[src/rtl/bf16_simd_sequencer.sv]
// bf16_simd_sequencer: shares one BF16 FMA pipeline across the lanes of a
// packed SIMD request. It issues one lane per cycle, tracks in-flight lanes
// with a tag shift register and assembles a single packed response.
module bf16_simd_sequencer #(
  parameter int LANES   = 2,
  parameter int FMA_LAT = 3
) (
  input  logic                  clk,
  input  logic                  rst_n,
  input  logic                  req_valid,
  output logic                  req_ready,
  input  logic [4:0]            req_funct5,
  input  logic [16*LANES-1:0]   req_rs1,
  input  logic [16*LANES-1:0]   req_rs2,
  input  logic [16*LANES-1:0]   req_rs3,
  output logic                  fma_valid,
  output logic [4:0]            fma_funct5,
  output logic [15:0]           fma_a,
  output logic [15:0]           fma_b,
  output logic [15:0]           fma_c,
  input  logic [15:0]           fma_res,
  output logic                  rsp_valid,
  input  logic                  rsp_ready,
  output logic [16*LANES-1:0]   rsp_data,
  output logic                  rsp_illegal,
  output logic                  busy
);

  localparam int LW = (LANES > 1) ? $clog2(LANES) : 1;
  localparam logic [LW-1:0] LAST = LW'(LANES - 1);

  typedef enum logic [1:0] {IDLE, ISSUE, DRAIN, RESP} state_t;

  state_t               r_state;
  logic [LW-1:0]        r_lane;
  logic                 r_illegal;
  logic [16*LANES-1:0]  r_rsp_data;
  logic [4:0]           r_funct5;
  logic [16*LANES-1:0]  r_rs1;
  logic [16*LANES-1:0]  r_rs2;
  logic [16*LANES-1:0]  r_rs3;
  logic [FMA_LAT-1:0]   r_tag_vld;
  logic [LW-1:0]        r_tag_lane [FMA_LAT];

  logic                 w_accept;
  logic                 w_legal;
  logic                 w_issue;
  logic                 w_cap;
  logic [LW-1:0]        w_cap_lane;
  logic [47:0]          w_ops;

  function automatic logic is_legal(input logic [4:0] f5);
    case (f5)
      5'b00000, 5'b00001, 5'b00010, 5'b00100, 5'b00101: is_legal = 1'b1;
      default:                                           is_legal = 1'b0;
    endcase
  endfunction

  // Returns {a, b, c}: add/sub use b=1.0, mul uses c=0, fma passes all three.
  function automatic logic [47:0] map_ops(input logic [4:0] f5, input logic [15:0] x1,
                                          input logic [15:0] x2, input logic [15:0] x3);
    case (f5)
      5'b00000, 5'b00001: map_ops = {x1, 16'h3F80, x2};
      5'b00010:           map_ops = {x1, x2, 16'h0000};
      5'b00100, 5'b00101: map_ops = {x1, x2, x3};
      default:            map_ops = 48'h0;
    endcase
  endfunction

  assign w_accept   = (r_state == IDLE) && req_valid;
  assign w_legal    = is_legal(req_funct5);
  assign w_issue    = (r_state == ISSUE);
  assign w_cap_lane = r_tag_lane[FMA_LAT-1];
  assign w_cap      = r_tag_vld[FMA_LAT-1] && ((r_state == ISSUE) || (r_state == DRAIN));
  assign w_ops      = map_ops(r_funct5, r_rs1[{r_lane, 4'b0000} +: 16],
                              r_rs2[{r_lane, 4'b0000} +: 16], r_rs3[{r_lane, 4'b0000} +: 16]);

  assign req_ready   = (r_state == IDLE);
  assign busy        = (r_state != IDLE);
  assign fma_valid   = w_issue;
  assign fma_funct5  = w_issue ? r_funct5 : 5'd0;
  assign fma_a       = w_issue ? w_ops[47:32] : 16'h0;
  assign fma_b       = w_issue ? w_ops[31:16] : 16'h0;
  assign fma_c       = w_issue ? w_ops[15:0]  : 16'h0;
  assign rsp_valid   = (r_state == RESP);
  assign rsp_data    = r_rsp_data;
  assign rsp_illegal = r_illegal;

  // Sequencer FSM plus response assembly from returning FMA results.
  always_ff @(posedge clk or negedge rst_n) begin
    if (!rst_n) begin
      r_state    <= IDLE;
      r_lane     <= '0;
      r_illegal  <= 1'b0;
      r_rsp_data <= '0;
    end else begin
      case (r_state)
        IDLE: begin
          if (req_valid) begin
            r_rsp_data <= '0;
            r_lane     <= '0;
            r_illegal  <= !w_legal;
            r_state    <= w_legal ? ISSUE : RESP;
          end
        end
        ISSUE: begin
          r_lane <= r_lane + 1'b1;
          if (r_lane == LAST) r_state <= DRAIN;
        end
        DRAIN: begin
          if (w_cap && (w_cap_lane == LAST)) r_state <= RESP;
        end
        RESP: begin
          if (rsp_ready) begin
            r_state   <= IDLE;
            r_illegal <= 1'b0;
          end
        end
        default: r_state <= IDLE;
      endcase
      if (w_cap) r_rsp_data[{w_cap_lane, 4'b0000} +: 16] <= fma_res;
    end
  end

  // Tag valid bits: one per FMA pipeline slot, cleared on reset so late results are dropped.
  always_ff @(posedge clk or negedge rst_n) begin
    if (!rst_n) begin
      r_tag_vld <= '0;
    end else begin
      r_tag_vld[0] <= w_issue;
      for (int i = 1; i < FMA_LAT; i++) r_tag_vld[i] <= r_tag_vld[i-1];
    end
  end

  // Tag lane indices and latched request payload; qualified by the valid bits / state.
  always_ff @(posedge clk) begin
    r_tag_lane[0] <= r_lane;
    for (int i = 1; i < FMA_LAT; i++) r_tag_lane[i] <= r_tag_lane[i-1];
    if (w_accept) begin
      r_funct5 <= req_funct5;
      r_rs1    <= req_rs1;
      r_rs2    <= req_rs2;
      r_rs3    <= req_rs3;
    end
  end

endmodule

[config.mk]
export PLATFORM = ihp-sg13g2
export DESIGN_NAME = bf16_simd_sequencer
export DESIGN_NICKNAME = d
export VERILOG_FILES = /design/src/rtl/bf16_simd_sequencer.sv
export SDC_FILE = /design/constraint.sdc
export NUM_CORES = 1
export LEC_CHECK = 0
export BUFFER_PORTS_ARGS = -buffer_cell sg13g2_buf_4
export CAP_MARGIN = 20
export CORE_MARGIN = 35
export CORE_UTILIZATION = 40
export CTS_CLUSTER_DIAMETER = 50
export DETAILED_ROUTE_END_ITERATION = 8
export PLACE_DENSITY = 0.75
export SYNTH_ARGS = -nofsm -noshare
export SYNTH_HDL_FRONTEND = slang
export SYNTH_SLANG_ARGS = --single-unit
[constraint.sdc]
create_clock -name clk -period 2.7 [get_ports clk]
set_clock_uncertainty 0.2 [all_clocks]
set_input_delay 0.405 -clock clk [delete_from_list [all_inputs] [get_ports clk]]
set_output_delay 0.405 -clock clk [all_outputs]
set_load 0.01 [all_outputs]
==> summary.md, run 1 <==
| Metric | Value |
|---|---|
| TAP cells | `0` |
| Dpl cells | `~900` |
| Worst-margin pin slew | `0.3471 ns` |
| FMAX | `~400 MHz` |
| RSZ-0062 raised after global routing | `false` |
| CTS tree | `done` |
| Sequential-to-total area share from yosys stat | `0.5567` |
| Nets | `about 1.1k` |
| Share of cells above drive strength 1 | `0.2659` |
| Htree depth | `5` |
| Vias in the first global route | `5729` |
| Worst vdd ir | `0.004600 V` |
| Worst min-delay path category | `register to register` |
| Worst Setup End Kind | `primary output` |
| Post-CTS Hold Fix Bufs | `3` |
| Worst EP required | `2.10 ns` |
| DRC viols | `0` |
| Leading post-synthesis cells by cell area | `dfrbpq_1, mux2_1, a21oi_1` |
| I/O pin count | `~210` |
| DR vias | `5221` |
| Total power | `9.466 mW` |
| Synthesized area per cell | `21.22 um2` |
| Postcts setup bufs | `0` |
| Area grow syn2layout | `43.23%` |
| Setup CP Type | `register to primary output` |
| Die area | `roughly 0.06 mm2` |
| Detailed Routing Iterations Pass 1 | `4` |
| Startpoint types | `register` |
| Inserted Clock Buffers | `between 40 and 50` |
| Sw frac | `0.2258` |
| Clock power frac | `0.268` |
| Final Hold Viols | `1` |
| Max-fanout violation count | `1` |
| Initial antenna violation count | `0` |
| Initial DRC count | `between 300 and 400` |
| Sink Count | `143` |
| Grt total ovfl | `0` |
| Tcrit/Tclk final | `0.9058` |
| Sequential share of power | `0.479` |
| Comb power frac | `0.253` |
| Internal Power | `7.327 mW` |
| Drt via density | `5.200` |
| Core Area | `0.03080 mm2` |
| Max_cap viols | `0` |
| PwrDens | `525.2 mW/mm2` |
| Status | `complete, but fails checks` |
| Post-CTS resize count | `0` |
| Mapped Area | `0.01258 mm2` |
| Hold slack | `-0.0005034 ns` |
| Most used DFF post-synth | `dfrbpq_1` |
| Starting density of the core | `0.4086` |
| Crit path arrival time | `1.84 ns` |
| Die Width | `around 250 um` |
| Drt wl/cell | `31.04 um` |
| Clock buffer depth | `3` |
| Final critical-path required period | `approximately 2.4 ns` |
| Final Max Tran Viols | `0` |
| Rel. slew slack | `0.8616` |
| Leakage | `956.2 nW` |
| Clock transition at the registers of the reported paths | `approximately 0.02 ns` |
| Final core occ | `0.5852` |
| Die height | `247.4 um` |
| CP Max Fanout | `8` |
| Clock latency on the worst-skew pair | `0.37 ns` |
| YS warnings | `2` |
| Cell Count, Final, Fillers Out | `about 1k` |
| CTS root buf | `buf_8` |
| Num rows | `46` |
| GRT Util Overall | `0.06615` |
| Placed Area | `0.01613 mm2` |
| Failing checks | `hold timing, fanout limit` |
| Final antenna-violating net count | `0` |
| Largest area contributor in the netlist | `dfrbpq_1` |
| Place WS | `0.6599 ns` |
| Finished Cell Area | `0.01802 mm2` |
| Port bufs | `210` |
| Placer congestion estimate | `0.5770` |
| First-pass GRT wire length | `around 44 mm` |
| Synth top area share | `0.5567` |
| Largest net degree at the start of global routing | `17` |
| Unique masters post-synth | `28` |
| # fillers | `between 1.5k and 2k` |
| Cells after Synth | `593` |
| N_diodes | `0` |
| DP Wirelength | `25.55 mm` |
| Post-Route WL | `31.17 mm` |
| Setup WS post-layout | `~0.25 ns` |
| Fin Setup TNS | `0 ns` |
| Post-synthesis sequential element count | `143` |
| Sw Pwr | `2.137 mW` |
| Final setup violation count | `0` |
-- synth_stat cells, drive strengths merged, types with 9 or more instances --
master / n
o21ai: 29
and2: 9
nor3: 10
nor2: 21
a21oi: 67
nand3: 25
dfrbpq: 143
mux2: 150
inv: 35
nor2b: 34
buf: 50
nand2: 12
-- power by group through the flow --
stage,sequential (mW),combinational [mW],clock [mW]
floorplan,4.47,1.76,0
global placement,4.55,2.35,0
detailed placement,4.57,2.36,0
CTS,4.55,2.41,2.57
global route,4.62,2.63,2.68
finish,4.54,2.40,2.53
-- kinds of logic (layout without fill, tap and decap cells) --
logic type             after synthesis  after routing  synth area share
AO/OA/AOI/OAI                       97             97           0.07066
XOR/XNOR                             1              1          0.001154
buffers and inverters               85            393           0.07296
flip-flops                         143            143            0.5567
multiplexers                       150            150            0.2164
other                                1            104         0.0005768
AND/OR/NAND/NOR                    116            116           0.08147
-- worst paths after layout --
| kind | start | cells after the start | end | slack (ns) |
|---|---|---|---|---|
| worst max-delay path | r_state[0] | 8 | fma_b[12] | 0.25 |
| worst min-delay path | r_tag_lane[0][0] | 0 | r_tag_lane[0][1] | -0.0005 |
| worst max register to register | r_state[1] | 8 | rsp_data[3] | 0.84 |
| worst min register to register | r_tag_lane[0][0] | 0 | r_tag_lane[0][1] | -0.0005 |
| max in group asynchronous | rst_n | 3 | r_state[1] | 1.79 |
| min in group asynchronous | rst_n | 1 | rsp_data[25] | 0.05 |
-- critical path, cell delays in order (launching register included) --
cell	delay, ns
dfrbpq_1	0.17
nor2b_1	0.22
buf_1	0.17
buf_1	0.16
buf_1	0.18
buf_1	0.19
nand3_1	0.11
o21ai_1	0.14
buf_4	0.14
-- cell type report --
type | instances | area (um2) | share of cell area
clock buffer | 49 | 1504 | 0.08346
clock inverter | 15 | 81.65 | 0.004530
inverter | 35 | 190.5 | 0.01057
multi-input combinational | 364 | 4652 | 0.2581
sequential | 143 | 7005 | 0.3887
tie | 104 | 754.8 | 0.04188
timing repair buffer | 294 | 3834 | 0.2127
-- flip-flops by register name, summed over array words and instances (netlist names) --
name / count
r_state: 2
rsp_illegal: 1
r_funct5: 5
r_rs1: 32
rsp_data: 32
r_lane: 1
r_rs3: 32
r_rs2: 32
r_tag_vld: 3
r_tag_lane: 3
-- metal layers --
metal   routed length, um  share of wire  track usage
Metal5                  0              0            0
Metal4                531          0.017    0.0007649
Metal3              15300           0.49       0.1181
Metal2              15340           0.49       0.1484
-- cells in the final DEF (no fill, tap or decap), types with 29 or more instances in the layout --
master      n
buf_4     210
mux2_1    149
dfrbpq_1  143
tiehi     104
a21oi_1    66
buf_1      63
inv_1      50
nor2b_1    34
buf_8      33
o21ai_1    29
Power figures use the tool's default switching activity.
==> run 2: changes to the inputs <==
--- a/config.mk
+++ b/config.mk
@@ -11,7 +11,7 @@
 export CORE_UTILIZATION = 40
 export CTS_CLUSTER_DIAMETER = 50
 export DETAILED_ROUTE_END_ITERATION = 8
-export PLACE_DENSITY = 0.75
+export PLACE_DENSITY_LB_ADDON = 0.12
 export SYNTH_ARGS = -nofsm -noshare
 export SYNTH_HDL_FRONTEND = slang
 export SYNTH_SLANG_ARGS = --single-unit
==> run 2 against run 1 <==
  * The run ends with fanout limit unresolved
  * Power is 0.30% higher
  * Clock-buffer cell count stayed put
  * Utilization is 0.38 points lower
  * First-iteration DRC count is 23% lower
  * Largest cell class unchanged
  * Largest power group unchanged
==> summary.md, run 2 (synthesis results as in run 1) <==
| Metric | Value |
|---|---|
| TAP cells | `0` |
| Startpoint types | `register` |
| Routed length on Metal2 | `17.73 mm` |
| Grt total ovfl | `0` |
| Final setup violation count | `0` |
| Worst min-delay path category | `input port to async pin` |
| Rel. slew slack | `0.8108` |
| Drt via density | `between 5 and 6` |
| Initial antenna violation count | `0` |
| Max_cap viols | `0` |
| Port bufs | `210` |
| Max-fanout violation count | `1` |
| Final Hold Viols | `0` |
| Final Max Tran Viols | `0` |
| Die Width | `between 200 and 250 um` |
| Area grow syn2layout | `42.31%` |
| Inserted Clock Buffers | `49` |
| Critical R2R Launch | `r_state[1]` |
| Worst r2r dst | `r_rs1[21]` |
| Worst Setup End Kind | `primary output` |
| Nets | `1106` |
| Worst EP required | `approximately 2.1 ns` |
| DR vias | `5235` |
| RSZ-0062 raised after global routing | `false` |
| Detailed Routing Iterations Pass 1 | `4` |
| N_diodes | `0` |
| Hold slack | `0.02901 ns` |
| Clock latency on the worst-skew pair | `0.36 ns` |
| Reg2Reg Setup Slack | `0.74 ns` |
| Leakage | `961.9 nW` |
| Drt wl/cell | `32.12 um` |
| Post-CTS resize count | `0` |
| DR WL Metal4 | `154 um` |
| Sink Count | `143` |
| Post-Route WL | `32.06 mm` |
| Clock transition at the registers of the reported paths | `0.03 ns` |
| Worst-margin pin slew | `around 0.47 ns` |
| I/O pin count | `211` |
| # fillers | `1593` |
| CTS tree | `done` |
| Failing checks | `fanout limit` |
| DR WL Metal3 | `14.17 mm` |
| Clock buffer depth | `3` |
| Core Area | `0.03080 mm2` |
| Crit path arrival time | `1.78 ns` |
| Final critical-path required period | `2.383 ns` |
| DP Wirelength | `26.84 mm` |
| Placer congestion estimate | `0.5667` |
| Share of cells above drive strength 1 | `0.2675` |
| CP Max Fanout | `8` |
| Die height | `247.4 um` |
| Highest-count cells in the layout ignoring fill and taps | `buf_4, mux2_1, dfrbpq_1` |
| Most common cell after layout, fill and taps aside | `buf_4` |
| Die area | `0.06119 mm2` |
| Tcrit/Tclk final | `0.8826` |
| Num rows | `46` |
| GRT Util Overall | `0.06800` |
| Worst setup endpoint | `fma_a[11]` |
| Postcts setup bufs | `0` |
| PwrDens | `530.2 mW/mm2` |
| Fin Setup TNS | `0 ns` |
| FF-to-FF path depth | `7` |
| Max layer used | `Metal4` |
| Post-CTS Hold Fix Bufs | `5` |
| Crit path from | `r_funct5[4]` |
| Largest net degree at the start of global routing | `17` |
| Status | `complete, but fails checks` |
| Starting density of the core | `0.4086` |
| Htree depth | `5` |
| Setup CP Type | `register to primary output` |
| DRC viols | `0` |
| CTS root buf | `buf_8` |
| FMAX | `419.7 MHz` |
| Vias in the first global route | `a little under 6k` |
| Initial DRC count | `257` |
| Final antenna-violating net count | `0` |
| First-pass GRT wire length | `45.50 mm` |
| Worst vdd ir | `0.009871 V` |
==> run 2: metal layers <==
layer | global-route usage | vias up
Metal2 | 0.1688 | 2369
Metal3 | 0.1091 | 30
Metal4 | 0 | 0
Metal5 | 0 | -
Metal1 | - | 2836
==> run 2: area by class of cell <==
type / count / area, um2 / share of cell area
sequential: 143 / 7005 / 0.3912
multi-input combinational: 364 / 4652 / 0.2598
timing repair buffer: 288 / 3718 / 0.2076
clock buffer: 49 / 1504 / 0.08400
tie: 104 / 754.8 / 0.04215
inverter: 35 / 190.5 / 0.01064
clock inverter: 15 / 81.65 / 0.004560
==> run 2: per-stage QoR <==
stage                     power, mW  utilization  setup slack, ns  instances  instance area [um2]
after floorplan               6.223            -            1.184        696                13330
after global placement        6.905       0.5241           0.7272        923                16140
after detailed placement      6.983       0.5241           0.6458        923                16140
after CTS                     9.576       0.5782           0.2433        992                17810
after global routing          9.943       0.5814           0.1096        998                17910
final                         9.494       0.5814           0.3171        998                17910
==> run 2: worst min-delay path by stage <==
stage,startpoint,to,slack (ns),cells past startpoint
final,rst_n,rsp_data[22],0.03,1
after detailed placement,r_tag_lane[0][1],r_tag_lane[0][2],-0.02,0
after CTS,req_rs1[2],r_rs1[2],0.001,2
after global routing,rst_n,rsp_data[22],-0.0004,1
after floorplan,r_tag_lane[0][0],r_tag_lane[0][1],-0.02,0
after global placement,r_tag_lane[0][0],r_tag_lane[0][1],-0.02,0
==> run 2: worst max-delay path, cell delays in order, from the launching register on <==
cell	delay, ns
dfrbpq_1	0.21
nor2_2	0.08
buf_1	0.20
nand3_1	0.46
buf_1	0.23
nor2_1	0.10
buf_4	0.12
==> run 2: power by group <==
| group | internal (mW) | switching (mW) |
|---|---|---|
| sequential | 4.20 | 0.335 |
| combinational | 1.36 | 1.06 |
| clock | 1.77 | 0.766 |
==> run 3: changes to the inputs <==
==> constraint.sdc (replaced) <==
create_clock -name clk -period 2 [get_ports clk]
set_clock_uncertainty 0.2 [all_clocks]
set_input_delay 0.3 -clock clk [delete_from_list [all_inputs] [get_ports clk]]
set_output_delay 0.3 -clock clk [all_outputs]
set_load 0.01 [all_outputs]
==> run 3 against run 2 <==
  * Clock power rose by 35%
  * Sequential share of layout area fell by 3.9 points
  * The run still ends with fanout limit unresolved
  * Hold slack got worse by 0.018 ns
  * Largest cell class unchanged
  * Critical path type unchanged
  * Register-to-register slack got worse by 0.45 ns
  * Clock-buffer cell count did not move
  * Largest power group unchanged
  * First-iteration DRC count fell by 11%
  * Wire length rose by 6.9%
  * Flip-flop and latch count did not move
==> summary.md, run 3 (synthesis results as in run 1) <==
| Metric | Value |
|---|---|
| Status | `complete, but fails checks` |
| Failing checks | `fanout limit` |
| Finished Cell Area | `~0.02 mm2` |
| CP Max Fanout | `8` |
| TAP cells | `0` |
| Worst min-delay path category | `input port to register` |
| Leakage | `about 890 nW` |
| Crit path buf inv count | `4` |
| Core Area | `0.03080 mm2` |
| Nets | `1227` |
| Sw frac | `0.2325` |
| GRT Util Overall | `0.07285` |
| Internal Power | `10.09 mW` |
| Final core occ | `0.6461` |
| Worst-margin pin slew | `0.2671 ns` |
| Die Width | `~250 um` |
| Grt total ovfl | `0` |
| Final antenna-violating net count | `0` |
| Worst Setup End Kind | `primary output` |
| Final Max Tran Viols | `0` |
| Htree depth | `5` |
| Post-Route WL | `approximately 34 mm` |
| Routed length on Metal2 | `19.33 mm` |
| Share of cells above drive strength 1 | `0.2583` |
| Crit path arrival time | `1.42 ns` |
| Starting density of the core | `0.4086` |
| Most common cell after layout, fill and taps aside | `buf_4` |
| Hold slack | `0.01115 ns` |
| I/O pin count | `211` |
| # fillers | `between 1k and 1.5k` |
| Sw Pwr | `3.057 mW` |
| Die height | `roughly 250 um` |
| Critical-path cell list | `nor2b_2 > buf_8 > buf_2 > buf_4 > nand3_1 > o21ai_1 > buf_4` |
| Comb power frac | `0.272` |
| Die area | `0.06119 mm2` |
| Initial DRC count | `229` |
| Vias in the first global route | `6436` |
| Largest net degree at the start of global routing | `17` |
| Highest-count cells in the layout ignoring fill and taps | `buf_4, mux2_1, dfrbpq_1` |
| Critical R2R Launch | `r_state[1]` |
| Hold wc startpoint | `rsp_ready` |
| DP Wirelength | `27.17 mm` |
| Drt via density | `roughly 5.2` |
| Worst path most repeated cell | `buf_4` |
| Drt wl/cell | `~31 um` |
| Fin Setup TNS | `0 ns` |
| Max-fanout violation count | `1` |
| DRC viols | `0` |
| Clock buffer depth | `3` |
| DR WL Metal4 | `552 um` |
| N_diodes | `0` |
| PwrDens | `660.9 mW/mm2` |
| Final Hold Viols | `0` |
| FMAX | `522.0 MHz` |
| Register Area | `0.007007 mm2` |
| Worst path slowest cell | `dfrbpq_1` |
| Startpoint types | `register` |
| Tcrit/Tclk final | `0.9579` |
| Setup CP Type | `register to primary output` |
| Sink Count | `143` |
| Clock latency on the worst-skew pair | `0.37 ns` |
| Clock power frac | `0.260` |
| Rel. slew slack | `0.8935` |
| Max_cap viols | `0` |
| Slowest cell delay on critical path | `between 0.15 and 0.2 ns` |
| Setup WS post-layout | `approximately 0.084 ns` |
| Final setup violation count | `0` |
| DR WL Metal3 | `14.38 mm` |
| Placed Area | `0.01619 mm2` |
| Num rows | `46` |
| Sequential share of power | `0.468` |
| Area grow syn2layout | `58.14%` |
| Port bufs | `between 200 and 250` |
| Place WS | `around 0.25 ns` |
| Initial antenna violation count | `0` |
| Final critical-path required period | `between 1.5 and 2 ns` |
| Worst EP required | `~1.5 ns` |
| DR vias | `slightly below 6k` |
| CTS root buf | `buf_8` |
| Placer congestion estimate | `0.5672` |
| First-pass GRT wire length | `49.38 mm` |
| Clock transition at the registers of the reported paths | `0.02 ns` |
| Multi-input gate area | `around 0.0047 mm2` |
| Cell family with most CP delay | `buffers and inverters` |
| Worst vdd ir | `0.02605 V` |
| CTS tree | `done` |
| Crit path from | `r_state[0]` |
| Inserted Clock Buffers | `49` |
| Detailed Routing Iterations Pass 1 | `4` |
[run 3: cell count changes in the layout (fill, tap and decap cells not counted), sizes merged]
cell | before | now
dlygate4sd3 | 11 | 123
buf | 326 | 335
[run 3: layer usage]
metal / share of wire / GRT usage / vias to the layer above
Metal2: 0.56 / 0.1855 / 2700
Metal4: 0.016 / 0.002364 / 0
Metal1: - / - / 3086
Metal5: 0 / 0 / -
Metal3: 0.42 / 0.1112 / 56
[run 3: layout make-up]
type / count / area share
repair buffers: 409 / 0.2867
multi-input cells: 364 / 0.2340
flip-flops and latches: 143 / 0.3521
inverters: 35 / 0.009574
clock inverters: 15 / 0.004103
clock buffers: 49 / 0.07559
tie cells: 104 / 0.03793
[run 3: tightest hold or removal path, delay by kind of cell]
kind	cells	cell delay [ns]
AND/OR/NAND/NOR	1	0.05
AO/OA/AOI/OAI	2	0.11
buffers and inverters	1	0.06
[run 3: stage by stage]
| step | cells | power [mW] |
|---|---|---|
| CTS | 1119 | 13.17 |
| global route | 1119 | 13.74 |
| detailed placement | 929 | 9.493 |
| finish | 1119 | 13.15 |
| floorplan | 696 | 8.401 |
| global placement | 929 | 9.387 |
[run 3: worst paths after layout]
check	slack, ns	end	cells after the start
min in group asynchronous	0.31	rsp_data[22]	2
worst max-delay path	0.08	fma_b[8]	7
worst min-delay path	0.01	r_state[1]	4
max in group asynchronous	0.74	rsp_data[25]	4
worst max register to register	0.29	r_rs2[26]	6
worst min register to register	0.11	r_rs3[1]	1
[run 3: repair_timing]
action                                  4_1_cts  5_1_grt
resized for setup                             6       17
hold buffers                                123        0
endpoints found under the setup margin       33       32
hold endpoints to repair                    139        0
pin swaps                                     2        2
setup buffers                                 3        0
[run 3: power by group through the flow]
stage | clock, mW | sequential (mW) | combinational (mW)
finish | 3.42 | 6.15 | 3.58
global route | 3.60 | 6.25 | 3.89
CTS | 3.46 | 6.16 | 3.55
detailed placement | 0 | 6.19 | 3.30
global placement | 0 | 6.13 | 3.25
floorplan | 0 | 6.03 | 2.37
